<file path="config.mk">
export PLATFORM = asap7
export DESIGN_NAME = scpu_issue_unit_flat
export DESIGN_NICKNAME = d
export VERILOG_FILES = /design/src/rtl/scpu_issue_unit_if.sv /design/src/rtl/scpu_issue_unit.sv /design/src/flat_wrapper.sv
export SDC_FILE = /design/constraint.sdc
export NUM_CORES = 1
export LEC_CHECK = 0
export ABC_AREA = 1
export BUFFER_PORTS_ARGS = -buffer_cell BUFx4_ASAP7_75t_R
export CORE_ASPECT_RATIO = 1.25
export CORE_MARGIN = 0.5
export CORE_UTILIZATION = 40
export CORNER = WC
export CTS_CLUSTER_SIZE = 10
export DETAILED_ROUTE_END_ITERATION = 7
export PLACE_DENSITY = 0.57
export SYNTH_ARGS = -nofsm -noshare
export SYNTH_HDL_FRONTEND = slang
export SYNTH_SLANG_ARGS = --single-unit
</file>
<file path="constraint.sdc">
# times in ps, capacitances in fF
create_clock -name clk -period 1719 [get_ports clk]
set_input_delay 85.95 -clock clk [delete_from_list [all_inputs] [get_ports clk]]
set_output_delay 85.95 -clock clk [all_outputs]
set_load 2 [all_outputs]
</file>
<file path="src/rtl/scpu_issue_unit_if.sv">
// Host-side instruction handshake into the SCPU issue unit.
// The host offers host_instr with host_valid; host_ready tells it the buffer has room.
interface scpu_issue_unit_if;
  logic        host_valid;
  logic [18:0] host_instr;
  logic        host_ready;

  modport master (output host_valid, output host_instr, input host_ready);
  modport slave  (input host_valid, input host_instr, output host_ready);
endinterface

</file>
<file path="src/rtl/scpu_issue_unit.sv">
// In-order issue stage in front of the SCPU core: buffers host instructions and
// inserts NOP bubbles while any source register is still in flight.
module scpu_issue_unit #(
  parameter int          FIFO_DEPTH  = 8,
  parameter int          HAZARD_DIST = 3,
  parameter logic [18:0] NOP_INSTR   = 19'h70000
) (
  input  logic                clk,
  input  logic                rst_n,
  scpu_issue_unit_if.slave    host,
  input  logic                cpu_busy,
  output logic                in_valid,
  output logic [18:0]         instruction,
  output logic                idle,
  output logic [15:0]         stall_cnt
);

  localparam int PTR_W = $clog2(FIFO_DEPTH);
  localparam int CNT_W = PTR_W + 1;

  typedef enum logic [2:0] {
    OP_ALU    = 3'b000,
    OP_MULT   = 3'b001,
    OP_SQUARE = 3'b010,
    OP_ADDI   = 3'b011,
    OP_SUBI   = 3'b100,
    OP_STORE  = 3'b101,
    OP_LOAD   = 3'b110,
    OP_NOP    = 3'b111
  } op_e;

  function automatic logic [15:0] reg_bit(input logic [3:0] r);
    return 16'h0001 << r;
  endfunction

  function automatic logic [15:0] src_mask(input logic [18:0] ins);
    case (op_e'(ins[18:16]))
      OP_ALU, OP_MULT, OP_STORE:           return reg_bit(ins[15:12]) | reg_bit(ins[11:8]);
      OP_SQUARE, OP_ADDI, OP_SUBI, OP_LOAD: return reg_bit(ins[15:12]);
      default:                             return 16'h0000;
    endcase
  endfunction

  function automatic logic [15:0] dst_mask(input logic [18:0] ins);
    case (op_e'(ins[18:16]))
      OP_ALU:                     return reg_bit(ins[7:4]);
      OP_MULT, OP_SQUARE:         return reg_bit(ins[7:4]) | reg_bit(ins[3:0]);
      OP_ADDI, OP_SUBI, OP_LOAD:  return reg_bit(ins[11:8]);
      default:                    return 16'h0000;
    endcase
  endfunction

  logic [18:0]      mem [FIFO_DEPTH];
  logic [PTR_W-1:0] wr_ptr, rd_ptr;
  logic [CNT_W-1:0] count, count_next;
  logic [15:0]      sb [HAZARD_DIST];
  logic [15:0]      sb_or, sb_or_next, issue_mask;
  logic [18:0]      head;
  logic             empty, full, push, pop, hazard;

  assign empty          = (count == '0);
  assign full           = (count == CNT_W'(FIFO_DEPTH));
  assign host.host_ready = !full;
  assign push           = host.host_valid && !full;
  assign head           = mem[rd_ptr];

  // Everything driven here gets a default first so no path leaves a latch behind.
  // NOTE: assign a default to every always_comb output before any branch, or synthesis infers a latch.
  always_comb begin
    sb_or = '0;
    for (int i = 0; i < HAZARD_DIST; i++) sb_or |= sb[i];
    hazard     = !empty && ((src_mask(head) & sb_or) != 16'h0000);
    pop        = !empty && !cpu_busy && !hazard;
    issue_mask = pop ? dst_mask(head) : 16'h0000;
    sb_or_next = issue_mask;
    for (int i = 0; i < HAZARD_DIST - 1; i++) sb_or_next |= sb[i];
    count_next = count + CNT_W'(push) - CNT_W'(pop);
  end

  // NOTE: instruction storage has no reset; only pointers and count define its contents.
  always_ff @(posedge clk) begin
    if (push) mem[wr_ptr] <= host.host_instr;
  end

  // NOTE: sequential state uses non-blocking assignments so every register samples pre-edge values.
  always_ff @(posedge clk or negedge rst_n) begin
    if (!rst_n) begin
      wr_ptr <= '0;
      rd_ptr <= '0;
      count  <= '0;
    end else begin
      if (push) wr_ptr <= wr_ptr + PTR_W'(1);
      if (pop)  rd_ptr <= rd_ptr + PTR_W'(1);
      count <= count_next;
    end
  end

  // Scoreboard entry 0 tracks whatever sits on the output register this cycle.
  always_ff @(posedge clk or negedge rst_n) begin
    if (!rst_n) begin
      for (int i = 0; i < HAZARD_DIST; i++) sb[i] <= 16'h0000;
    end else begin
      sb[0] <= issue_mask;
      for (int i = 1; i < HAZARD_DIST; i++) sb[i] <= sb[i-1];
    end
  end

  always_ff @(posedge clk or negedge rst_n) begin
    if (!rst_n) begin
      in_valid    <= 1'b0;
      instruction <= NOP_INSTR;
      stall_cnt   <= 16'h0000;
      idle        <= 1'b1;
    end else begin
      in_valid    <= pop;
      instruction <= pop ? head : NOP_INSTR;
      // Only hazard bubbles count; a busy core holding issue is not a stall.
      if (hazard && !cpu_busy && stall_cnt != 16'hFFFF) stall_cnt <= stall_cnt + 16'h0001;
      idle <= (count_next == '0) && (sb_or_next == 16'h0000);
    end
  end

endmodule
</file>
<file path="src/flat_wrapper.sv">
// flat-port wrapper written by rule: the top's interface ports become plain ports
module scpu_issue_unit_flat 
#(
  parameter int          FIFO_DEPTH  = 8,
  parameter int          HAZARD_DIST = 3,
  parameter logic [18:0] NOP_INSTR   = 19'h70000
)
  (clk, rst_n, cpu_busy, in_valid, instruction, idle, stall_cnt, host_host_valid, host_host_instr, host_host_ready);
  scpu_issue_unit_if host_i ();
  input  logic clk;
  input  logic rst_n;
  input  logic cpu_busy;
  output logic in_valid;
  output logic [18:0] instruction;
  output logic idle;
  output logic [15:0] stall_cnt;
  input wire logic [$bits(host_i.host_valid)-1:0] host_host_valid;
  input wire logic [$bits(host_i.host_instr)-1:0] host_host_instr;
  output wire logic [$bits(host_i.host_ready)-1:0] host_host_ready;
  assign host_i.host_valid = host_host_valid;
  assign host_i.host_instr = host_host_instr;
  assign host_host_ready = host_i.host_ready;
  scpu_issue_unit #(.FIFO_DEPTH(FIFO_DEPTH), .HAZARD_DIST(HAZARD_DIST), .NOP_INSTR(NOP_INSTR)) u_core (.clk(clk), .rst_n(rst_n), .host(host_i), .cpu_busy(cpu_busy), .in_valid(in_valid), .instruction(instruction), .idle(idle), .stall_cnt(stall_cnt));
endmodule
</file>
==> results of run 1 <==
## synth_stat cells, drive strengths merged
library cell	number	area (um^2)
OR3	7	0.612
AOI22	9	1.31
OR5	5	0.583
AND3	46	4.02
OR4	8	0.816
AO21	202	17.7
BUF	74	6.52
AND2	31	2.71
TIEHI	1	0.0437
NOR3	36	5.77
XNOR2	2	0.321
AOI21	54	6.30
NOR2	280	24.9
DFFHQN	152	44.3
OA211	3	0.350
AOI211	2	0.350
XOR2	16	2.57
AO32	2	0.233
FA	1	0.204
OAI21	66	7.70
AO22	2	0.262
OAI22	2	0.292
DFFASRHQN	95	36.0
AND4	1	0.102
INV	192	8.54
OA22	1	0.146
NAND3	41	6.58
OA21	30	3.06
NAND2	92	8.28
AO221	5	0.729
## routing by layer
layer / GRT usage / up-vias / wire (um)
M2: 0.206 / 6676 / 1570
M7: 0 / - / 0
M3: 0.200 / 422 / 2050
M4: 0.0128 / 75 / 207
M5: 0.0191 / 0 / 94
M6: 0 / 0 / 0
M1: - / 4892 / -
## area by class of cell
class,instances,area share
clock inverter,1,0.00178
inverter,192,0.0402
tap,180,0.0246
timing repair buffer,99,0.0426
clock buffer,41,0.0451
multi-input combinational,944,0.450
sequential,247,0.377
tie,95,0.0195
## worst max-delay path, stage by stage, from the launching register on
cell	delay, ps
DFFASRHQNx1	172
BUFx5	125
NOR2x1	55
OAI21x1	31
AOI21x1	28
NOR2x2	82
BUFx2	104
NOR2x1	52
NAND2x1	28
NAND2x1	17
NOR2x1	18
NAND2x1	16
OAI21x1	20
AOI21x1	39
OAI21x1	30
AOI21x1	33
INVx1	27
FAx1	88
OR5x1	73
OR5x1	71
AOI21x1	24
NAND2x1	22
NOR3x1	20
NAND2x1	23
NOR2x2	15
## kinds of logic after synthesis
kind of cell	Yosys count	share of synthesized area
xor+xnor	18	0.0151
buf+inv	266	0.0787
fa+ha+maj	1	0.00107
compound gates	378	0.201
flops	247	0.420
simple gates	547	0.284
other cells	1	0.000229
## registers in the layout, indices dropped and copies added (netlist names)
register,count
u_core.count,4
u_core.idle,1
u_core.in_valid,1
u_core.instruction,19
u_core.mem,152
u_core.rd_ptr,3
u_core.sb,48
u_core.stall_cnt,16
u_core.wr_ptr,3
## what timing repair did
action | in CTS | in global routing
resized for setup | 0 | 0
hold buffers | 18 | 2
endpoints found under the hold margin | 172 | 5
## metrics by stage
stage | std cells | hold slack [ps] | worst slack (ps)
after floorplan | 1552 | 43.1 | 733
after global placement | 1737 | 76.6 | 464
after detailed placement | 1737 | 78.1 | 438
after CTS | 1797 | 0.932 | 434
after global routing | 1799 | 0.238 | 370
final | 1799 | 7.48 | 428
## final timing paths
| check | from | cells past startpoint | to |
|---|---|---|---|
| max reg2reg | u_core.rd_ptr[0] | 24 | u_core.idle |
| min in group asynchronous | rst_n | 2 | u_core.stall_cnt[10] |
| min reg2reg | u_core.sb[31] | 1 | u_core.sb[15] |
| min | host_host_instr[5] | 2 | u_core.mem[6][5] |
| max in group asynchronous | rst_n | 3 | u_core.instruction[18] |
| max | u_core.rd_ptr[0] | 24 | u_core.idle |
## cell usage in the layout (no fill, tap or decap), types with 36 or more instances in the layout
master,netlist,routed
DFFHQNx1,152,152
TIEHIx1,1,95
AOI21x1,54,54
AO21x1,202,202
DFFASRHQNx1,95,95
INVx1,184,184
NAND2x1,88,88
NOR3x1,36,36
AND3x1,46,46
OAI21x1,66,66
NAND3x1,41,41
BUFx2,55,45
NOR2x1,273,273
BUFx4,0,60
==> impl_results.md, run 1 <==
- Status: finished clean
- Highest Clock Rate: between 700 and 800 MHz
- Count of TritonRoute iterations in the first routing pass: 4
- Setup Skew: 18.6 ps
- I/O Pins: 61
- Fin Setup TNS: 0 ps
- Filler Cell Count: between 2000 and 2500
- Clock tree from TritonCTS: built
- Setup fix buffers added after clock tree synthesis: 0
- H-Tree Depth: 1
- Share of the cycle needed by the critical path after routing: 0.751
- CP max FO: 54
- Distinct cells, synth: 39
- Initial Utilization: 0.404
- Register cell area after layout: ~80 um^2
- Total congestion overflow: 0
- DRC Markers: 0
- Crit path required time: roughly 1800 ps
- Post-detailed-route via-to-cell ratio: ~6.7
- Average size of a mapped cell: 0.131 um^2
- Number of cells produced by synthesis: about 1500
- CP Data Arrival Time: between 1000 and 1500 ps
- Cell area after synthesis: approximately 190 um^2
- Final setup violation count: 0
- Slew at the pin closest to its max-slew limit: between 200 and 250 ps
- Total cell area at the placement stage: a little over 200 um^2
- Flop-to-flop setup slack: around 430 ps
- Total Die Area: 523 um^2
- Worst slew margin: 0.271
- Inserted Diodes: 0
- Critical Path Sink Type: flip-flop
- Residual antenna-violating net count after detailed routing: 0
- Number of global-route vias before repair: about 11000
- Area occupied by multi-input gates: roughly 96 um^2
- Final net count: ~1600
- PortBufs: 60
- Layout Area Growth over Synthesis: 11.5%
- Layout cell share with drive strength beyond 1: 0.150
- Die height: around 25 um
- Iteration-0 DRC count of the detailed router: roughly 220
- Horizontal extent of the die: a little over 20 um
- Non-Filler Cell Area, Final: 213 um^2
- DR WL/cell: 2.18 um
- Largest net degree at the start of global routing: 57
- Core utilization of the finished layout: 0.450
- Final hold viol count: 0
- Core area: 474 um^2
- Final-report max-slew violation count: 0
- Routed WL: approximately 4000 um
- Crit path time final: 1291 ps
- Number of clock buffers inserted by TritonCTS: 28
- Vias: roughly 12000
- Placement Rows: 90
- CP Launch Type: flip-flop
- Final HPWL DP: ~2700 um
- RD Place Congestion: about 0.55
- Clock root cell: BUFx8
- Class of the most critical setup path: reg2reg
- CTS clock-pin slew for the worst setup and hold paths: ~18 ps
- RSZ-0062 raised after global routing: false
- Num Clock Sinks: roughly 250
- Maximum number of buffers from clock root to sink: 3
- Worst min-delay path category: in2reg
- Max-cap check violation count: 0
- Gr usage total: 0.0906
- Sequential element share of the synthesized area: 0.420
- Clock latency on the worst-skew pair: 142 ps
- Global-route wire length before repair: 6050 um
- Syn. warnings: 1
- Flops & latches, synth: 247
Power of run 1 is left out: the tool's default activity adds up to more than one toggle a clock period on the data nets, which glitch-free logic cannot reach.
==> run 2: changes to the inputs <==
--- a/config.mk
+++ b/config.mk
@@ -5,7 +5,7 @@
 export SDC_FILE = /design/constraint.sdc
 export NUM_CORES = 1
 export LEC_CHECK = 0
-export ABC_AREA = 1
+export ABC_AREA = 0
 export BUFFER_PORTS_ARGS = -buffer_cell BUFx4_ASAP7_75t_R
 export CORE_ASPECT_RATIO = 1.25
 export CORE_MARGIN = 0.5
==> constraint.sdc (replaced) <==
# times in ps, capacitances in fF
create_clock -name clk -period 1340 [get_ports clk]
set_input_delay 67 -clock clk [delete_from_list [all_inputs] [get_ports clk]]
set_output_delay 67 -clock clk [all_outputs]
set_load 2 [all_outputs]
==> impl_results.md, run 2 <==
- Slew at the pin closest to its max-slew limit: about 250 ps
- CTS clock-pin slew for the worst setup and hold paths: between 15 and 20 ps
- Class of the most critical setup path: reg2reg
- Maximum resistive drop on vdd: between 1.5 and 2 mV
- Worst slew margin: 0.216
- Num Clock Sinks: 247
- Flop-to-flop setup slack: 197 ps
- Post-Route Hold Slack: about 6.4 ps
- Vias: 11673
- Cell area after synthesis: around 180 um^2
- CP Launch Type: flip-flop
- Final setup violation count: 0
- Gr usage total: 0.0920
- Asr flop ratio synth: 0.385
- Critical path, cell by cell: INVx1, NAND2x2, AOI211x1, OR3x2, OA211x2, OR5x1, OR3x1, AO221x2, XNOR2x2, NAND2x1, FAx1, INVx1, AND5x1, AND5x1, INVx1, AOI211x1, AND5x2
- Post-detailed-route via-to-cell ratio: a little over 7
- Final hold viol count: 0
- Inserted Diodes: 0
- Number of cells produced by synthesis: between 1000 and 1500
- I/O Pins: 61
- Placement Rows: 86
- Fin Setup TNS: 0 ps
- Worst-path cell with the longest stage delay: DFFASRHQNx1
- Final-report max-slew violation count: 0
- Layout Area Growth over Synthesis: 12.9%
- RD Place Congestion: about 0.6
- Setup Skew: about 18 ps
- Non-filler instance count after layout: between 1500 and 2000
- Maximum number of buffers from clock root to sink: 3
- Status: finished clean
- Number of global-route vias before repair: about 11000
- Max-cap check violation count: 0
- Critical Path Most Common Cell: INVx1
- CP max FO: 11
- Most used standard cells in the synthesized netlist: AO21x1 (188), NOR2x1 (182), DFFHQNx1 (152), INVx1 (151), DFFASRHQNx1 (95)
- Most common library cell in the layout ignoring fill and taps: AO21x1
- Horizontal extent of the die: slightly below 20 um
- Area occupied by multi-input gates: between 80 and 90 um^2
- Worst min-delay path category: in2reg
- Final net count: 1487
- Non-Filler Cell Area, Final: between 150 and 200 um^2
- Core area: 434 um^2
- Top cells by area, synth: DFFHQNx1 (25%), DFFASRHQNx1 (20%), AO21x1 (9.4%)
- RSZ-0062 raised after global routing: false
- Most frequently used cell type in the post-synthesis netlist: AO21x1
- Count of TritonRoute iterations in the first routing pass: 4
- Layout cell share with drive strength beyond 1: 0.234
- Sequential element share of the synthesized area: 0.457
- H-Tree Depth: 1
- Initial Utilization: 0.405
- Largest register FFs: roughly 150
- Global-route wire length before repair: approximately 5700 um
- Syn. warnings: 1
- Share of the cycle needed by the critical path after routing: 0.853
- Die height: ~24 um
- Filler Cell Count: about 2300
- Largest registers ranked by flip-flop count: u_core.mem x152, u_core.sb x48, u_core.instruction x19
- Top cell type's share of synthesized area: 0.252
- Total cell area at the placement stage: around 190 um^2
- PortBufs: 60
- Post-layout power: 1140 uW
- Largest net degree at the start of global routing: 83
- Crit path time final: between 1000 and 1500 ps
- Reported leakage power: 2.06 uW
- Average size of a mapped cell: 0.135 um^2
- DRC Markers: 0
- Crit path required time: approximately 1400 ps
- Placed Instances: 1581
- Residual antenna-violating net count after detailed routing: 0
- Max stage delay on crit path: between 100 and 150 ps
- Cell Pwr Density: between 5000 and 6000 mW/mm^2
- Clock latency on the worst-skew pair: around 140 ps
- CP Data Arrival Time: ~1200 ps
- Clock root cell: BUFx8
- Total Die Area: approximately 480 um^2
- Register cell area after layout: approximately 80 um^2
- Routed WL: 3660 um
- Critical Path Sink Type: flip-flop
- Highest Clock Rate: between 800 and 900 MHz
- Distinct cells, synth: 44
- Iteration-0 DRC count of the detailed router: between 300 and 400
- Clock tree from TritonCTS: built
- Commonest cells after routing, fill and taps aside: AO21x1 (188), NOR2x1 (182), DFFHQNx1 (152), INVx1 (151)
- Final HPWL DP: approximately 2500 um
- DR WL/cell: 2.22 um
- Total congestion overflow: 0
- Flops & latches, synth: roughly 250
- Most flops, register: u_core.mem
- Prevailing post-synth register cell: DFFHQNx1
- Number of clock buffers inserted by TritonCTS: 28
- Post-synthesis cell type with the largest combined area: DFFHQNx1
run 2: through the flow:
| stage | worst slack, ps | util |
|---|---|---|
| floorplan | 319 | - |
| global placement | 232 | 0.430 |
| detailed placement | 205 | 0.430 |
| CTS | 202 | 0.458 |
| global route | 157 | 0.458 |
| finish | 197 | 0.458 |
run 2: path summary, 6_finish.rpt:
check / start / end / cells past startpoint
hold / removal: host_host_instr[4] / u_core.mem[4][4] / 3
hold reg to reg: u_core.sb[46] / u_core.sb[30] / 1
setup / recovery: u_core.rd_ptr[2] / u_core.idle / 17
setup reg to reg: u_core.rd_ptr[2] / u_core.idle / 17
max in group asynchronous: rst_n / u_core.instruction[14] / 5
min in group asynchronous: rst_n / u_core.idle / 5
run 2: logic make-up (layout without fill, tap and decap cells):
kind of cell / Yosys count / in the layout / share of synthesized area
other: 1 / 95 / 0.000249
DFF: 247 / 247 / 0.457
xor gates and xnor gates: 25 / 25 / 0.0228
buffers and inverters: 221 / 297 / 0.0719
and+or+nand+nor: 476 / 476 / 0.247
AOI/OAI and AO/OA: 334 / 334 / 0.201
adders and majority gates: 1 / 1 / 0.00116
run 2: worst max-delay path, delay by kind of cell, from the launching register on:
kind	cells	cell delay, ps
AND/OR/NAND/NOR	8	473
AO/OA/AOI/OAI	4	220
flip-flops	1	150
buffers and inverters	3	116
adder cells (fa/ha/maj)	1	87
XOR/XNOR	1	57
run 2: layout make-up:
class / instances / share of cell area
multi-input combinational: 836 / 0.417
sequential: 247 / 0.405
clock buffer: 41 / 0.0485
timing repair buffer: 101 / 0.0472
inverter: 154 / 0.0342
tap: 172 / 0.0253
tie: 95 / 0.0209
clock inverter: 1 / 0.00191
run 2: where the power goes:
| part | leakage (uW) | switching [uW] | internal (uW) |
|---|---|---|---|
| Sequential | 0.662 | 55.6 | 295 |
| Combinational | 1.19 | 313 | 287 |
| Clock | 0.206 | 68.1 | 117 |
run 2: metal layers:
layer	vias to the layer above	global-route usage	wire length (um)	share of wire
M3	486	0.196	1870	0.51
M7	-	0	0	0
M6	0	0	0	0
M1	4593	-	-	-
M5	0	0.0192	82	0.022
M4	81	0.0166	237	0.065
M2	6513	0.214	1470	0.40
run 2: what timing repair did:
item | in CTS | in global routing
hold endpoints to repair | 200 | 0
hold buffers | 24 | 0
setup buffers | 0 | 0
(Power assumes the default switching activity.)
==> run 3: changes to the inputs <==
--- a/config.mk
+++ b/config.mk
@@ -7,7 +7,6 @@
 export LEC_CHECK = 0
 export ABC_AREA = 0
 export BUFFER_PORTS_ARGS = -buffer_cell BUFx4_ASAP7_75t_R
-export CORE_ASPECT_RATIO = 1.25
 export CORE_MARGIN = 0.5
 export CORE_UTILIZATION = 40
 export CORNER = WC
==> impl_results.md, run 3 (synthesized netlist as in run 2, its figures left out) <==
- DRC Markers: 0
- Layout Area Growth over Synthesis: 11.8%
- Most flops, register: u_core.mem
- Worst slew margin: 0.143
- Final-report max-slew violation count: 0
- Class of the most critical setup path: reg2reg
- Clock tree from TritonCTS: built
- Final setup violation count: 0
- Crit path required time: roughly 1500 ps
- Share of the cycle needed by the critical path after routing: 0.850
- PortBufs: 60
- Most common library cell in the layout ignoring fill and taps: AO21x1
- CP Data Arrival Time: roughly 1300 ps
- Pre-CTS setup slack: ~220 ps
- Final hold viol count: 0
- Reported leakage power: between 2 and 2.5 uW
- RSZ-0062 raised after global routing: false
- H-Tree Depth: 1
- Core area: 434 um^2
- Initial Utilization: 0.405
- Clock root cell: BUFx4
- Layout cell share with drive strength beyond 1: 0.247
- Iteration-0 DRC count of the detailed router: ~330
- Routed WL: roughly 3700 um
- Vias: 11869
- Global-route wire length before repair: between 5000 and 6000 um
- Post-detailed-route via-to-cell ratio: about 7
- Die height: approximately 22 um
- Number of clock buffers inserted by TritonCTS: 31
- Highest Clock Rate: roughly 880 MHz
- Final HPWL DP: between 2000 and 3000 um
- Final net count: roughly 1500
- Maximum resistive drop on vdd: 1.62 mV
- CP Launch Type: flip-flop
- Horizontal extent of the die: 22.0 um
- Setup Skew: around 14 ps
- I/O Pins: 61
- Count of TritonRoute iterations in the first routing pass: 4
- Total Die Area: slightly below 500 um^2
- Largest net degree at the start of global routing: a little over 80
- Clock latency on the worst-skew pair: about 160 ps
- CP max FO: 13
- Fin Setup TNS: 0 ps
- Inserted Diodes: 0
- Cell Pwr Density: approximately 5500 mW/mm^2
- Largest register FFs: roughly 150
- Num Clock Sinks: approximately 250
- Status: finished clean
- Largest registers ranked by flip-flop count: u_core.mem x152, u_core.sb x48, u_core.instruction x19
- CTS clock-pin slew for the worst setup and hold paths: approximately 23 ps
- Critical Path Sink Type: flip-flop
- Commonest cells after routing, fill and taps aside: AO21x1 (188), NOR2x1 (182), INVx1 (156), DFFHQNx1 (152)
- RD Place Congestion: around 0.55
- Residual antenna-violating net count after detailed routing: 0
- Maximum number of buffers from clock root to sink: 3
- Final worst slack: 201 ps
- Number of global-route vias before repair: 10598
- Placement Rows: 77
- DR WL/cell: 2.20 um
- Slew at the pin closest to its max-slew limit: 274 ps
- Worst min-delay path category: in2reg
- Max-cap check violation count: 0
- Resized Gates After CTS: 0
- Total congestion overflow: 0
- Gr usage total: 0.0918
- Crit path time final: about 1100 ps
## run 3: cell types whose count changed in the layout (fill, tap and decap cells not counted), sizes merged
cell / delta
INV: +7
CKINVDC: -1
BUF: +26
## run 3: stage by stage
stage	total power [uW]	hold WS, ps	cell area [um^2]	utilization	std cells
after floorplan	874	24.2	180	-	1399
after global placement	952	75.6	186	0.428	1561
after detailed placement	953	78.3	186	0.428	1561
after CTS	1090	0.557	197	0.453	1660
after global routing	1140	0.182	197	0.453	1661
final	1090	14.4	197	0.453	1661
## run 3: per-layer routing
| metal | GRT usage | routed length, um | vias up |
|---|---|---|---|
| M7 | 0 | 0 | - |
| M6 | 0 | 0 | 0 |
| M5 | 0.0150 | 65 | 0 |
| M4 | 0.0181 | 261 | 79 |
| M3 | 0.176 | 1720 | 518 |
| M2 | 0.240 | 1610 | 6627 |
| M1 | - | - | 4645 |
## run 3: area by class of cell
type | count | area (um^2)
Clock buffer | 50 | 7.19
Tie cell | 95 | 4.16
Clock inverter | 7 | 0.408
Sequential cell | 247 | 80.3
Fill cell | 2259 | 238
Timing Repair Buffer | 118 | 10.5
Inverter | 154 | 6.78
Tap cell | 154 | 4.49
Multi-Input combinational cell | 836 | 82.9
## run 3: critical path: stages, from the launching register on
cell and delay, ps:
DFFASRHQNx1 159, INVx1 91, NAND2x2 63, AOI211x1 43
OR3x2 84, OA211x2 62, OR5x1 73, OR3x1 53
AO221x2 71, XNOR2x2 50, NAND2x1 23, FAx1 80
INVx1 22, AND5x1 55, AND5x1 61, INVx1 16
AOI211x1 27, AND5x2 67
## run 3: report_power, final
group | internal (uW) | switching (uW)
Sequential | 294 | 55.4
Clock | 78.4 | 60.2
Combinational | 289 | 313
## run 3: what timing repair did
| item | CTS | global route |
|---|---|---|
| hold buffers | 42 | 1 |
| setup buffers | 0 | 0 |
| endpoints found under the hold margin | 172 | 8 |
| endpoints found under the setup margin | 0 | 0 |
## run 3: path summary, 6_finish.rpt
kind	from	end	slack (ps)	cells after the start
setup reg to reg	u_core.rd_ptr[2]	u_core.idle	201	17
hold / removal	host_host_instr[0]	u_core.mem[7][0]	14	4
max in group asynchronous	rst_n	u_core.idle	1179	5
min in group asynchronous	rst_n	u_core.stall_cnt[13]	30	5
setup / recovery	u_core.rd_ptr[2]	u_core.idle	201	17
hold reg to reg	u_core.sb[40]	u_core.sb[24]	73	1
